File: config.mk
export PLATFORM = ihp-sg13g2
export DESIGN_NAME = alu_cmd_issue
export DESIGN_NICKNAME = d
export VERILOG_FILES = /design/src/rtl/alu_cmd_issue.sv
export SDC_FILE = /design/constraint.sdc
export NUM_CORES = 1
export LEC_CHECK = 0
export BUFFER_PORTS_ARGS = -buffer_cell sg13g2_buf_2
export CORE_ASPECT_RATIO = 0.75
export CORE_MARGIN = 22
export CORE_UTILIZATION = 57
export CTS_CLUSTER_DIAMETER = 150
export CTS_CLUSTER_SIZE = 5
export DETAILED_ROUTE_END_ITERATION = 8
export GPL_ROUTABILITY_DRIVEN = 0
export PLACE_DENSITY = 0.93
export SLEW_MARGIN = 20
export SYNTH_ARGS = -nofsm -noshare
export SYNTH_HDL_FRONTEND = slang
export SYNTH_SLANG_ARGS = --single-unit
File: constraint.sdc
create_clock -name clk -period 1.38 [get_ports clk]
set_input_delay 0.276 -clock clk [delete_from_list [all_inputs] [get_ports clk]]
set_output_delay 0.276 -clock clk [all_outputs]
set_load 0.05 [all_outputs]
File: src/rtl/alu_cmd_issue.sv
// alu_cmd_issue: buffers {a, b, op} commands in a small FIFO, presents the head
// to an external combinational ALU, and captures the ALU result into a
// registered output slot with its own valid/ready handshake.
module alu_cmd_issue #(
  parameter  int DEPTH = 4,
  localparam int AW    = $clog2(DEPTH),
  localparam int CW    = $clog2(DEPTH) + 1
) (
  input  logic          clk,
  input  logic          reset,
  input  logic          cmd_valid_i,
  output logic          cmd_ready_o,
  input  logic [7:0]    cmd_a_i,
  input  logic [7:0]    cmd_b_i,
  input  logic [2:0]    cmd_op_i,
  output logic [7:0]    alu_a_o,
  output logic [7:0]    alu_b_o,
  output logic [2:0]    alu_op_o,
  input  logic [7:0]    alu_res_i,
  output logic          res_valid_o,
  input  logic          res_ready_i,
  output logic [7:0]    res_data_o,
  output logic [2:0]    res_op_o,
  output logic [CW-1:0] count_o
);

  typedef struct packed {
    logic [7:0] a;
    logic [7:0] b;
    logic [2:0] op;
  } cmd_t;

  cmd_t          mem [DEPTH];
  cmd_t          head;
  logic [AW-1:0] wr_ptr, rd_ptr;
  logic          not_empty, slot_free, push, issue;

  // Ready depends only on registered occupancy, so a full FIFO refuses a push
  // even when the head is leaving in the same cycle.
  assign not_empty   = (count_o != '0);
  assign cmd_ready_o = (count_o != CW'(DEPTH));
  assign push        = cmd_valid_i & cmd_ready_o;
  assign slot_free   = ~res_valid_o | res_ready_i;
  assign issue       = not_empty & slot_free;

  // Head is read straight from storage; zeroed when empty so the ALU sees a
  // quiet, deterministic input instead of stale entries.
  assign head     = mem[rd_ptr];
  assign alu_a_o  = not_empty ? head.a  : '0;
  assign alu_b_o  = not_empty ? head.b  : '0;
  assign alu_op_o = not_empty ? head.op : '0;

  // Storage write; contents need no reset since occupancy gates every read.
  always_ff @(posedge clk) begin
    if (push) mem[wr_ptr] <= '{a: cmd_a_i, b: cmd_b_i, op: cmd_op_i};
  end

  // Pointers and occupancy; pointers wrap naturally at DEPTH (power of 2).
  always_ff @(posedge clk or posedge reset) begin
    if (reset) begin
      wr_ptr  <= '0;
      rd_ptr  <= '0;
      count_o <= '0;
    end else begin
      if (push)  wr_ptr <= wr_ptr + 1'b1;
      if (issue) rd_ptr <= rd_ptr + 1'b1;
      count_o <= count_o + CW'(push) - CW'(issue);
    end
  end

  // Result slot: load on issue, otherwise drain on consumer accept; data and
  // opcode hold whenever no new result is loaded.
  always_ff @(posedge clk or posedge reset) begin
    if (reset) begin
      res_valid_o <= 1'b0;
      res_data_o  <= '0;
      res_op_o    <= '0;
    end else if (issue) begin
      res_valid_o <= 1'b1;
      res_data_o  <= alu_res_i;
      res_op_o    <= alu_op_o;
    end else if (res_ready_i) begin
      res_valid_o <= 1'b0;
    end
  end

endmodule

; ---- Word level (Yosys, flattened, before mapping)
; Memory sizes are Yosys's and may differ from the RTL's.
; Cells that the tools add are included.
[totals]
ram_bits = 76
mem_count = 1
wordCells = 25
in_bits = 31
regBits = 19
[op_classes]
n_eq_ne = 1
add_sub_neg = 4
muxes = 7
reduce_logical = 2
bitwise = 4
[memory_table]
columns = memory, words, word_bits, rd, rd_clocked_by_memory_dff, wr, line_no
row1 = mem, 4, 19, 1, 0, 1, 33  ; cmd_t mem [DEPTH];
[op_table]
columns = cell, count
row1 = two-way mux 8 bit, 2
row2 = adder 2 x 1 -> 2 bit (second input constant), 2
row3 = two-way mux 1 bit, 4
row4 = adder 3 x 1 -> 3 bit, 1
row5 = two-way mux 3 bit, 1
row6 = != test 3 bit (second input constant), 1
row7 = nonzero test 3 bit, 1
row8 = subtractor 3 x 1 -> 3 bit, 1
row9 = bitwise AND 1 bit, 2
row10 = nonzero test 2 bit, 1
row11 = NOT 1 bit, 1
row12 = OR 1 bit, 1

; ---- Longest topological paths before layout
; Gate-level depths: netlist (run 1).
[depth]
depth_word = 4
mapped_depth = 7
ltp_nobuf = 4

; ---- Least setup slack after synthesis (run 1)
; Ideal clock, no wire load.
[synth_path]
path_kind = register to register
startpoint = register count_o[0]
endpoint = memory mem[3][10] in the netlist's numbering
path_slack_ns = 0.049
path_buffers = 3
arrival_ns = 1.210
setup_time_ns = 0.122
stages_incl_launch_ff = 8
required_time_ns = 1.258
path_cell_list = dfrbpq_1 -> buf_16 -> nor2_2 -> nand2_2 -> and4_1 -> buf_8 -> buf_16 -> mux2_1
[synth_via]
elab_chain_cells = 4
[synth_lines]
columns = item, line_no
row1 = start: declaration, 24  ; output logic [CW-1:0] count_o
row2 = start signal: assignment, 67  ; count_o <= count_o + CW'(push) - CW'(issue);
row3 = != test 3 bit, 41  ; assign cmd_ready_o = (count_o != CW'(DEPTH));
row4 = named net cmd_ready_o, 12  ; output logic cmd_ready_o,
row5 = bitwise AND 1 bit, 42  ; assign push = cmd_valid_i & cmd_ready_o;
row6 = two-way mux 1 bit, 55  ; if (push) mem[wr_ptr] <= '{a: cmd_a_i, b: cmd_b_i, op: cmd_op_i};
row7 = two-way mux 1 bit (not written as such), 55
row8 = end: declaration, 33
; The timed path passes the listed nets, and every way through them passes these cells.

; ---- Final worst setup path (run 1)
[layout_path]
startpoint = register rd_ptr[0]
endpoint = output port alu_op_o[1]
[layout_via]
elab_chain_cells = 2
[layout_lines]
columns = item, line_no
row1 = start: declaration, 35  ; logic [AW-1:0] wr_ptr, rd_ptr;
row2 = start signal: assignment, 66  ; if (issue) rd_ptr <= rd_ptr + 1'b1;
row3 = memory (4 x 19 bit), n/a
row4 = two-way mux 3 bit, 51  ; assign alu_op_o = not_empty ? head.op : '0;
row5 = end: declaration, 18  ; output logic [2:0] alu_op_o,
; No other way between the ends.

==> results.yml, run 1 <==
outcome:
  status: "finished, violations left"
  violations: "fanout limit, setup timing"
grt:
  antenna_found_initial: 0
  grt_use_total_pct: 7.01
  grt_max_degree: 17
  grt_first_pass_wirelength_microns: 20300
  grt_overflow: 0
  grt_pass1_vias: 2873
sta:
  report.final.slew_viol_count: 0
  slew_headroom_pct: 90.6
  report.final.hold_viol_count: 0
  period_share_pct: 103
  rsz0062_at_grt: "true"
  drv_fanout: 1
  fin_skew_ns: 0.00296
  hold_ws_ns: 0.132
  worstMarginPinSlew_ns: 0.235
  setup_tns_ns: -0.372
  fin_crit_ns: 1.42
  setup_slack_ns: -0.0400
  setup_viol: 19
  fmax_mhz: 704
floorplanning:
  core_sq_um: 13300
  tap_cells: 0
  start_util_pct: 59.4
  placementRows: 26
  design.die.area_sq_um: 26300
  chipHeight_microns: 146
  ios: 66
  die_width_microns: 180
final_layout:
  final_layout_size_suffix_gt1_share_pct: 32.6
  num_antenna_cells: 0
  syn_to_final_growth_pct: 25.1
  final_area_sq_um: 9880
  final_nets: 480
setup_path:
  critPathKind: "register to output pin"
  crit_path_end_kind: "output pin"
  path_max_fanout: 4
  ff2ff_setup_slack_ns: 0.19
  slowest_stage: "dfrbpq_2"
  path_delay_family: "flip-flops"
  start_kind: "register"
  rr_startpoint: "count_o[0]"
  worstPathCellList: "buf_2 -> mux4_1 -> nor2b_2 -> buf_8"
  critPathBufInv: 2
  cp-startpoint: "rd_ptr[0]"
  max_stage_delay_ns: 0.26
  required_ns: 1.10
  critPathArrivalTime_ns: 1.14
logic_synthesis:
  synth_compound_area_share_pct: 0.804
  synthSimpleGateAreaFrac_pct: 5.15
  synth_comb_area_leader: "multiplexers"
  synth.avg_cell_area_sq_um: 28.8
  synth_flop_cell: "dfrbpq_1"
  yosys.area.top_type: "dfrbpq_1"
  ys_top_cells_by_count: "95 x dfrbpq_1, 69 x mux2_1, 25 x nor2b_1, 19 x mux4_1, 18 x mux2_2"
  post-synth-top-count-cell: "dfrbpq_1"
  syn_area_sq_um: 7900
  synth_top_area_share_pct: 58.9
  synthTopCellsByArea: "dfrbpq_1 59%, mux2_1 16%, mux4_1 9.2%"
  ys_ff_latch: 95
  synthDistinctLibCells: 28
  yosysSeqAreaShare_pct: 58.9
  synthMuxAreaShare_pct: 29.6
  synth_xor_area_share_pct: 0.919
  syn_inst: 274
  yosysWarningCount: 1
clock_tree:
  root_buffer: "buf_4"
  clkSinkCount: 95
  h-tree-depth: 4
  cts_made_buffers: 17
  tritoncts: "built"
  cts_hold_buf: 0
  cts_buffer_depth: 2
  clkTransAtPathRegs_ns: 0.04
  insertion_delay_ns: 0.33
pwr:
  p_leak_nw: 308
  powerDensity_nw_per_um2: 1430
  total_power_mw: 14.2
  ir_drop_v: 0.0325
placed_design:
  dpl_cell_area_sq_um: 8920
  portBuffers: 65
  dpl.hpwl_microns: 10000
routing:
  dr.pass1.iters: 4
  routed_via_density: 5.98
  first_iter_violations: 150
  drc: 0
  wire_per_inst_microns: 31.6
  routed_wl_microns: 14100
  vias: 2677
  ant_nets: 0
run:
  max_cap_violations: 0
worst_hold_path:
  hold_path.class: "primary input to register"
  worstHoldStart: "alu_res_i[5]"
-- timing repair --
item / CTS / global route
endpoints found under the setup margin: 19 / 19
setup buffers: 1 / 6
resized for setup: 51 / 28
pin swaps: 1 / 1
-- per-layer routing --
| layer | track usage [%] | up-vias | routed length, microns |
|---|---|---|---|
| Metal3 | 10.5 | 70 | 5540 |
| Metal1 | - | 1370 | - |
| Metal5 | 0 | - | 0 |
| Metal2 | 18.4 | 1237 | 8160 |
| Metal4 | 0 | 0 | 447 |
-- metrics by stage --
step                      std cells  util (%)  setup WS, ns
final                           448      74.2       -0.0400
after global routing            448      74.2        -0.101
after global placement          423      67.1         0.181
after detailed placement        423      67.1         0.161
after floorplan                 349         -        0.0486
after CTS                       442      72.2       -0.0308
-- layout make-up --
class	count	area, sq um
Tie cell	76	552
Clock buffer	17	392
Multi-Input combinational cell	159	2950
Clock inverter	1	5.44
Fill cell	494	3430
Sequential cell	95	4660
Inverter	2	10.9
Timing Repair Buffer	98	1310
-- flip-flops by register name, summed over array words and instances, names as in the netlist --
| name | cells |
|---|---|
| wr_ptr | 2 |
| count_o | 3 |
| res_op_o | 3 |
| mem | 76 |
| res_data_o | 8 |
| rd_ptr | 2 |
| res_valid_o | 1 |
-- worst paths after layout --
path / end / cells after the start
setup / recovery: alu_op_o[1] / 4
hold / removal: res_data_o[5] / 2
setup reg to reg: mem[3][18] / 5
hold reg to reg: res_data_o[5] / 1
max in group asynchronous: res_op_o[2] / 3
min in group asynchronous: rd_ptr[0] / 2
-- layout by cell type, fill, tap and decap left out, types with 3 or more instances in the layout --
cell      netlist  routed
buf_8           6      41
buf_4           1       3
nand3_1         3       3
mux2_1         69      69
inv_1           2       3
mux4_1         19      19
dfrbpq_1       95      91
xnor2_1         4       4
a21oi_1         3       3
mux2_2         18      18
nand2_1         3       3
buf_1           5      15
tiehi           1      76
buf_2           2      54
nor2b_2         0      19
dfrbpq_2        0       4
nor2b_1        25       6
-- logic make-up (layout without fill, tap and decap cells) --
kind of cell | Yosys count | in the layout
buf+inv | 19 | 118
flops | 95 | 95
simple gates | 42 | 42
mux | 106 | 106
other cells | 1 | 76
compound gates | 6 | 6
xor+xnor | 5 | 5
-- power by group --
| group | total (mW) | switching [mW] | internal, mW |
|---|---|---|---|
| combinational | 6.38 | 2.80 | 3.58 |
| clock | 1.53 | 0.651 | 0.876 |
| sequential | 6.24 | 0.592 | 5.65 |
No activity file was read; power rests on OpenSTA's default activity.
==> inputs of run 2 (changes only) <==
==> constraint.sdc (replaced) <==
create_clock -name clk -period 1.57 [get_ports clk]
set_input_delay 0.314 -clock clk [delete_from_list [all_inputs] [get_ports clk]]
set_output_delay 0.314 -clock clk [all_outputs]
set_load 0.05 [all_outputs]
==> results.yml, run 2 (synthesis results as in run 1) <==
pwr:
  p_leak_nw: 321
  powerDensity_nw_per_um2: 1190
  total_power_mw: 11.1
  ir_drop_v: 0.00844
outcome:
  violations: "fanout limit"
  status: "finished, violations left"
setup_path:
  r2r_end: "res_op_o[2]"
  path_max_fanout: 7
  crit_path_end_kind: "output pin"
  required_ns: 1.26
  rr_startpoint: "count_o[2]"
  critPathKind: "register to output pin"
  start_kind: "register"
  ff2ff_path_depth: 5
  critPathArrivalTime_ns: 1.20
  ff2ff_setup_slack_ns: 0.36
  cp-startpoint: "rd_ptr[0]"
clock_tree:
  root_buffer: "buf_4"
  cts_hold_buf: 0
  clkTransAtPathRegs_ns: 0.03
  cts_buffer_depth: 2
  clkSinkCount: 95
  cts_made_buffers: 17
  tritoncts: "built"
  insertion_delay_ns: 0.33
  h-tree-depth: 4
sta:
  fin_crit_ns: 1.51
  setup_viol: 0
  fmax_mhz: 662
  period_share_pct: 96.2
  report.final.hold_viol_count: 0
  setup_tns_ns: 0
  report.final.slew_viol_count: 0
  fin_skew_ns: 0.00192
  setup_slack_ns: 0.0598
  rsz0062_at_grt: "true"
  drv_fanout: 1
  slew_headroom_pct: 90.1
  worstMarginPinSlew_ns: 0.248
routing:
  wl_metal3_microns: 5090
  wl_metal2_microns: 7440
  routed_wl_microns: 12800
  wire_per_inst_microns: 28.9
  ant_nets: 0
  vias: 2528
  drc: 0
  dr.pass1.iters: 4
  first_iter_violations: 116
  routed_via_density: 5.72
  wl_metal4_microns: 229
floorplanning:
  ios: 66
  design.die.area_sq_um: 26300
  placementRows: 26
  tap_cells: 0
  die_width_microns: 180
  start_util_pct: 59.4
  chipHeight_microns: 146
  core_sq_um: 13300
final_layout:
  num_antenna_cells: 0
  layout_commonest_cell: "dfrbpq_1"
  largest-register: "mem"
  reg_top3: "mem x76, res_data_o x8"
  syn_to_final_growth_pct: 18.1
  final_layout_size_suffix_gt1_share_pct: 26.2
  largest_reg_flops: 76
  layout_common_cells: "93 x dfrbpq_1, 76 x tiehi, 70 x buf_2"
  final_nets: 474
worst_hold_path:
  hold_path.class: "primary input to register"
  hold_path_depth: 2
  worstHoldEndpoint: "res_data_o[0]"
  worstHoldStart: "alu_res_i[0]"
grt:
  grt_overflow: 0
  grt_use_total_pct: 6.74
  grt_first_pass_wirelength_microns: 19700
  antenna_found_initial: 0
  grt_max_degree: 17
  grt_pass1_vias: 2813
placed_design:
  dpl.hpwl_microns: 10100
  portBuffers: 65
  dp_slack_ns: 0.275
run:
  max_cap_violations: 0
run 2: per-layer routing:
layer	track usage (%)	part of all wire [%]
Metal2	17.5	58
Metal3	10.2	40
Metal4	0	1.8
Metal5	0	0
run 2: layout make-up:
cell class	count	area [sq um]
flip-flops and latches	95	4660
clock buffers	17	392
tie cells	76	552
multi-input cells	159	2880
repair buffers	92	833
inverters	2	10.9
fillers	549	3980
clock inverters	1	5.44
run 2: per-stage QoR:
step	std cells	cell area (sq um)	hold slack, ns	utilization, %
3_5_place_dp	423	8880	0.309	66.8
4_1_cts	442	9300	0.159	69.9
6_report	442	9330	0.174	70.1
2_1_floorplan	349	8440	0.279	-
5_1_grt	442	9330	0.141	70.1
3_3_place_gp	423	8880	0.291	66.8
run 2: repair_timing:
item	4_1_cts	5_1_grt
setup buffers	1	0
pin swaps	1	1
resized for setup	4	7
endpoints found under the setup margin	19	19
hold endpoints to repair	0	0
run 2: worst max path at each step:
stage | cells past startpoint | slack, ns | to
2_1_floorplan | 4 | 0.23 | alu_a_o[0]
3_3_place_gp | 4 | 0.24 | alu_a_o[1]
3_5_place_dp | 4 | 0.28 | alu_b_o[3]
4_1_cts | 4 | 0.001 | alu_b_o[3]
5_1_grt | 4 | -0.005 | alu_b_o[3]
6_report | 4 | 0.06 | alu_b_o[5]
run 2: worst max-delay path: stages, from the launching register on:
cell and delay, ns:
dfrbpq_1 0.22, buf_4 0.18, mux4_1 0.25, nor2b_1 0.08, buf_2 0.14
run 2: power breakdown:
group	total, mW	internal, mW	switching [mW]
sequential	5.44	4.96	0.478
combinational	4.37	2.15	2.22
clock	1.33	0.769	0.557
total	11.1	7.88	3.26
==> inputs of run 3 (changes only) <==
--- a/config.mk
+++ b/config.mk
@@ -5,6 +5,7 @@
 export SDC_FILE = /design/constraint.sdc
 export NUM_CORES = 1
 export LEC_CHECK = 0
+export ABC_AREA = 1
 export BUFFER_PORTS_ARGS = -buffer_cell sg13g2_buf_2
 export CORE_ASPECT_RATIO = 0.75
 export CORE_MARGIN = 22
==> results.yml, run 3 <==
final_layout:
  num-fill-cells: 561
  largest_reg_flops: 76
  num_antenna_cells: 0
  reg_top3: "mem x76, res_data_o x8"
  final_util_pct: 72.8
  largest-register: "mem"
  stdcell_count: 676
  layout_common_cells: "98 x o21ai_1, 93 x dfrbpq_1, 83 x nand2_1"
  layout_commonest_cell: "o21ai_1"
  final_nets: 708
  syn_to_final_growth_pct: 26.3
  final_layout_size_suffix_gt1_share_pct: 19.4
floorplanning:
  design.die.area_sq_um: 26600
  chipHeight_microns: 147
  tap_cells: 0
  placementRows: 27
  core_sq_um: 14000
  die_width_microns: 181
  start_util_pct: 57.6
  ios: 66
routing:
  routed_via_density: 6.16
  ant_nets: 0
  dr.pass1.iters: 4
  vias: 4166
  wl_metal3_microns: 6960
  wl_metal2_microns: 9770
  wl_metal4_microns: 1550
  routed_wl_microns: 18300
  drc: 0
  wire_per_inst_microns: 27.1
  first_iter_violations: 352
setup_path:
  start_kind: "register"
  critPathKind: "register to output pin"
  path_max_fanout: 5
  critPathArrivalTime_ns: 1.30
  required_ns: 1.26
  crit_path_end_kind: "output pin"
pwr:
  power_frac_comb_pct: 43.1
  ir_drop_v: 0.0196
  p_leak_nw: 323
  cellInternalPower_mw: 7.59
  p_sw_share_pct: 34.9
  p_switching_mw: 4.07
  powerDensity_nw_per_um2: 1150
  pwr-share-clk_pct: 11.7
  p_seq_share_pct: 45.1
sta:
  setup_slack_ns: -0.0425
  worstMarginPinSlew_ns: 0.257
  slew_headroom_pct: 89.7
  setup_viol: 1
  period_share_pct: 103
  drv_fanout: 1
  fin_skew_ns: 0.00973
  fmax_mhz: 620
  fin_crit_ns: 1.61
  report.final.hold_viol_count: 0
  rsz0062_at_grt: "true"
  report.final.slew_viol_count: 0
logic_synthesis:
  yosysSeqAreaShare_pct: 57.8
  synthTopCellsByArea: "dfrbpq_1 58%, o21ai_1 11%, nand2_1 7.8%"
  synth_top_area_share_pct: 57.8
  ys_top_cells_by_count: "98 x o21ai_1, 95 x dfrbpq_1, 87 x nand2_1, 52 x inv_1, 41 x a21oi_1"
  yosys.area.top_type: "dfrbpq_1"
  ys_ff_latch: 95
  syn_area_sq_um: 8050
  synth_flop_cell: "dfrbpq_1"
  yosysWarningCount: 1
  post-synth-top-count-cell: "o21ai_1"
  syn_inst: 488
  synthDistinctLibCells: 20
  synth.avg_cell_area_sq_um: 16.5
worst_hold_path:
  hold_path.class: "primary input to register"
clock_tree:
  cts_hold_buf: 0
  cts_buffer_depth: 2
  cts_made_buffers: 17
  clkSinkCount: 95
  h-tree-depth: 4
  clkTransAtPathRegs_ns: 0.04
  root_buffer: "buf_4"
  insertion_delay_ns: 0.34
  tritoncts: "built"
run:
  max_cap_violations: 0
placed_design:
  portBuffers: 65
  dpl.hpwl_microns: 11800
  dp.cells: 647
grt:
  grt_pass1_vias: 3818
  grt_max_degree: 17
  grt_use_total_pct: 7.95
  grt_overflow: 0
  grt_first_pass_wirelength_microns: 24500
  antenna_found_initial: 0
outcome:
  status: "finished, violations left"
  violations: "fanout limit, setup timing"
run 3: cell count changes after synthesis, moves of 18 or more:
| cell | previous run | this run |
|---|---|---|
| mux4_1 | 19 | 0 |
| nand2_1 | 3 | 87 |
| inv_1 | 2 | 52 |
| nor2b_1 | 25 | 0 |
| nand2b_1 | 1 | 33 |
| mux2_1 | 69 | 8 |
| o21ai_1 | 1 | 98 |
| a21oi_1 | 3 | 41 |
| mux2_2 | 18 | 0 |
run 3: logic make-up after synthesis:
logic type | after synthesis | share of synthesized area, %
AO/OA/AOI/OAI | 140 | 15.8
multiplexers | 8 | 1.80
AND/OR/NAND/NOR | 153 | 15.2
flip-flops | 95 | 57.8
other | 1 | 0.0902
buffers and inverters | 83 | 7.78
XOR/XNOR | 8 | 1.44
run 3: worst paths after layout:
kind / startpoint / endpoint / slack, ns / cells after the start
setup / recovery: rd_ptr[0] / alu_b_o[3] / -0.04 / 7
hold / removal: alu_res_i[3] / res_data_o[3] / 0.17 / 2
setup reg to reg: count_o[0] / mem[3][17] / 0.19 / 7
hold reg to reg: mem[0][14] / mem[0][14] / 0.29 / 2
max in group asynchronous: reset / res_data_o[0] / 0.90 / 3
min in group asynchronous: reset / res_data_o[1] / 0.35 / 2
run 3: power groups by stage:
| stage | Clock [mW] | Combinational, mW | Sequential, mW |
|---|---|---|---|
| floorplan | 0 | 2.62 | 5.41 |
| global placement | 0 | 3.84 | 5.20 |
| detailed placement | 0 | 3.99 | 5.25 |
| CTS | 1.37 | 4.17 | 5.24 |
| global route | 1.46 | 5.37 | 5.33 |
| finish | 1.37 | 5.03 | 5.26 |
run 3: stage by stage:
| stage | TNS, ns | hold slack [ns] | setup WS (ns) | area (sq um) | power, mW |
|---|---|---|---|---|---|
| floorplan | 0 | 0.265 | 0.238 | 8590 | 8.03 |
| global placement | 0 | 0.276 | 0.247 | 9270 | 9.04 |
| detailed placement | 0 | 0.279 | 0.185 | 9270 | 9.24 |
| CTS | -0.0150 | 0.159 | -0.0115 | 9750 | 10.8 |
| global route | -0.499 | 0.141 | -0.107 | 10200 | 12.2 |
| finish | -0.0425 | 0.173 | -0.0425 | 10200 | 11.7 |
run 3: layout make-up:
type | instances | area [sq um] | share of cell area, %
flip-flops and latches | 95 | 4660 | 45.8
multi-input cells | 309 | 2840 | 27.9
repair buffers | 125 | 1420 | 13.9
tie cells | 76 | 552 | 5.43
clock buffers | 17 | 392 | 3.86
inverters | 53 | 307 | 3.02
clock inverters | 1 | 5.44 | 0.0535
run 3: timing repair:
action                                  in CTS  in global routing
setup buffers                                1                 11
pin swaps                                    2                  4
endpoints found under the setup margin      18                 19
cloned                                       0                  0
resized for setup                           24                 51
hold endpoints to repair                     0                  0
run 3: routing by layer:
metal	track usage, %	vias up	share of wire, %
Metal5	0	-	0.14
Metal2	21.5	1951	53
Metal4	0.291	4	8.5
Metal1	-	1965	-
Metal3	11.4	246	38
run 3: worst max-delay path, cell delays in order, from the launching register on:
cell and delay, ns:
dfrbpq_2 0.23, inv_4 0.07, buf_1 0.10, buf_1 0.09, a21oi_1 0.09, o21ai_1 0.09, a21oi_1 0.13, buf_4 0.17
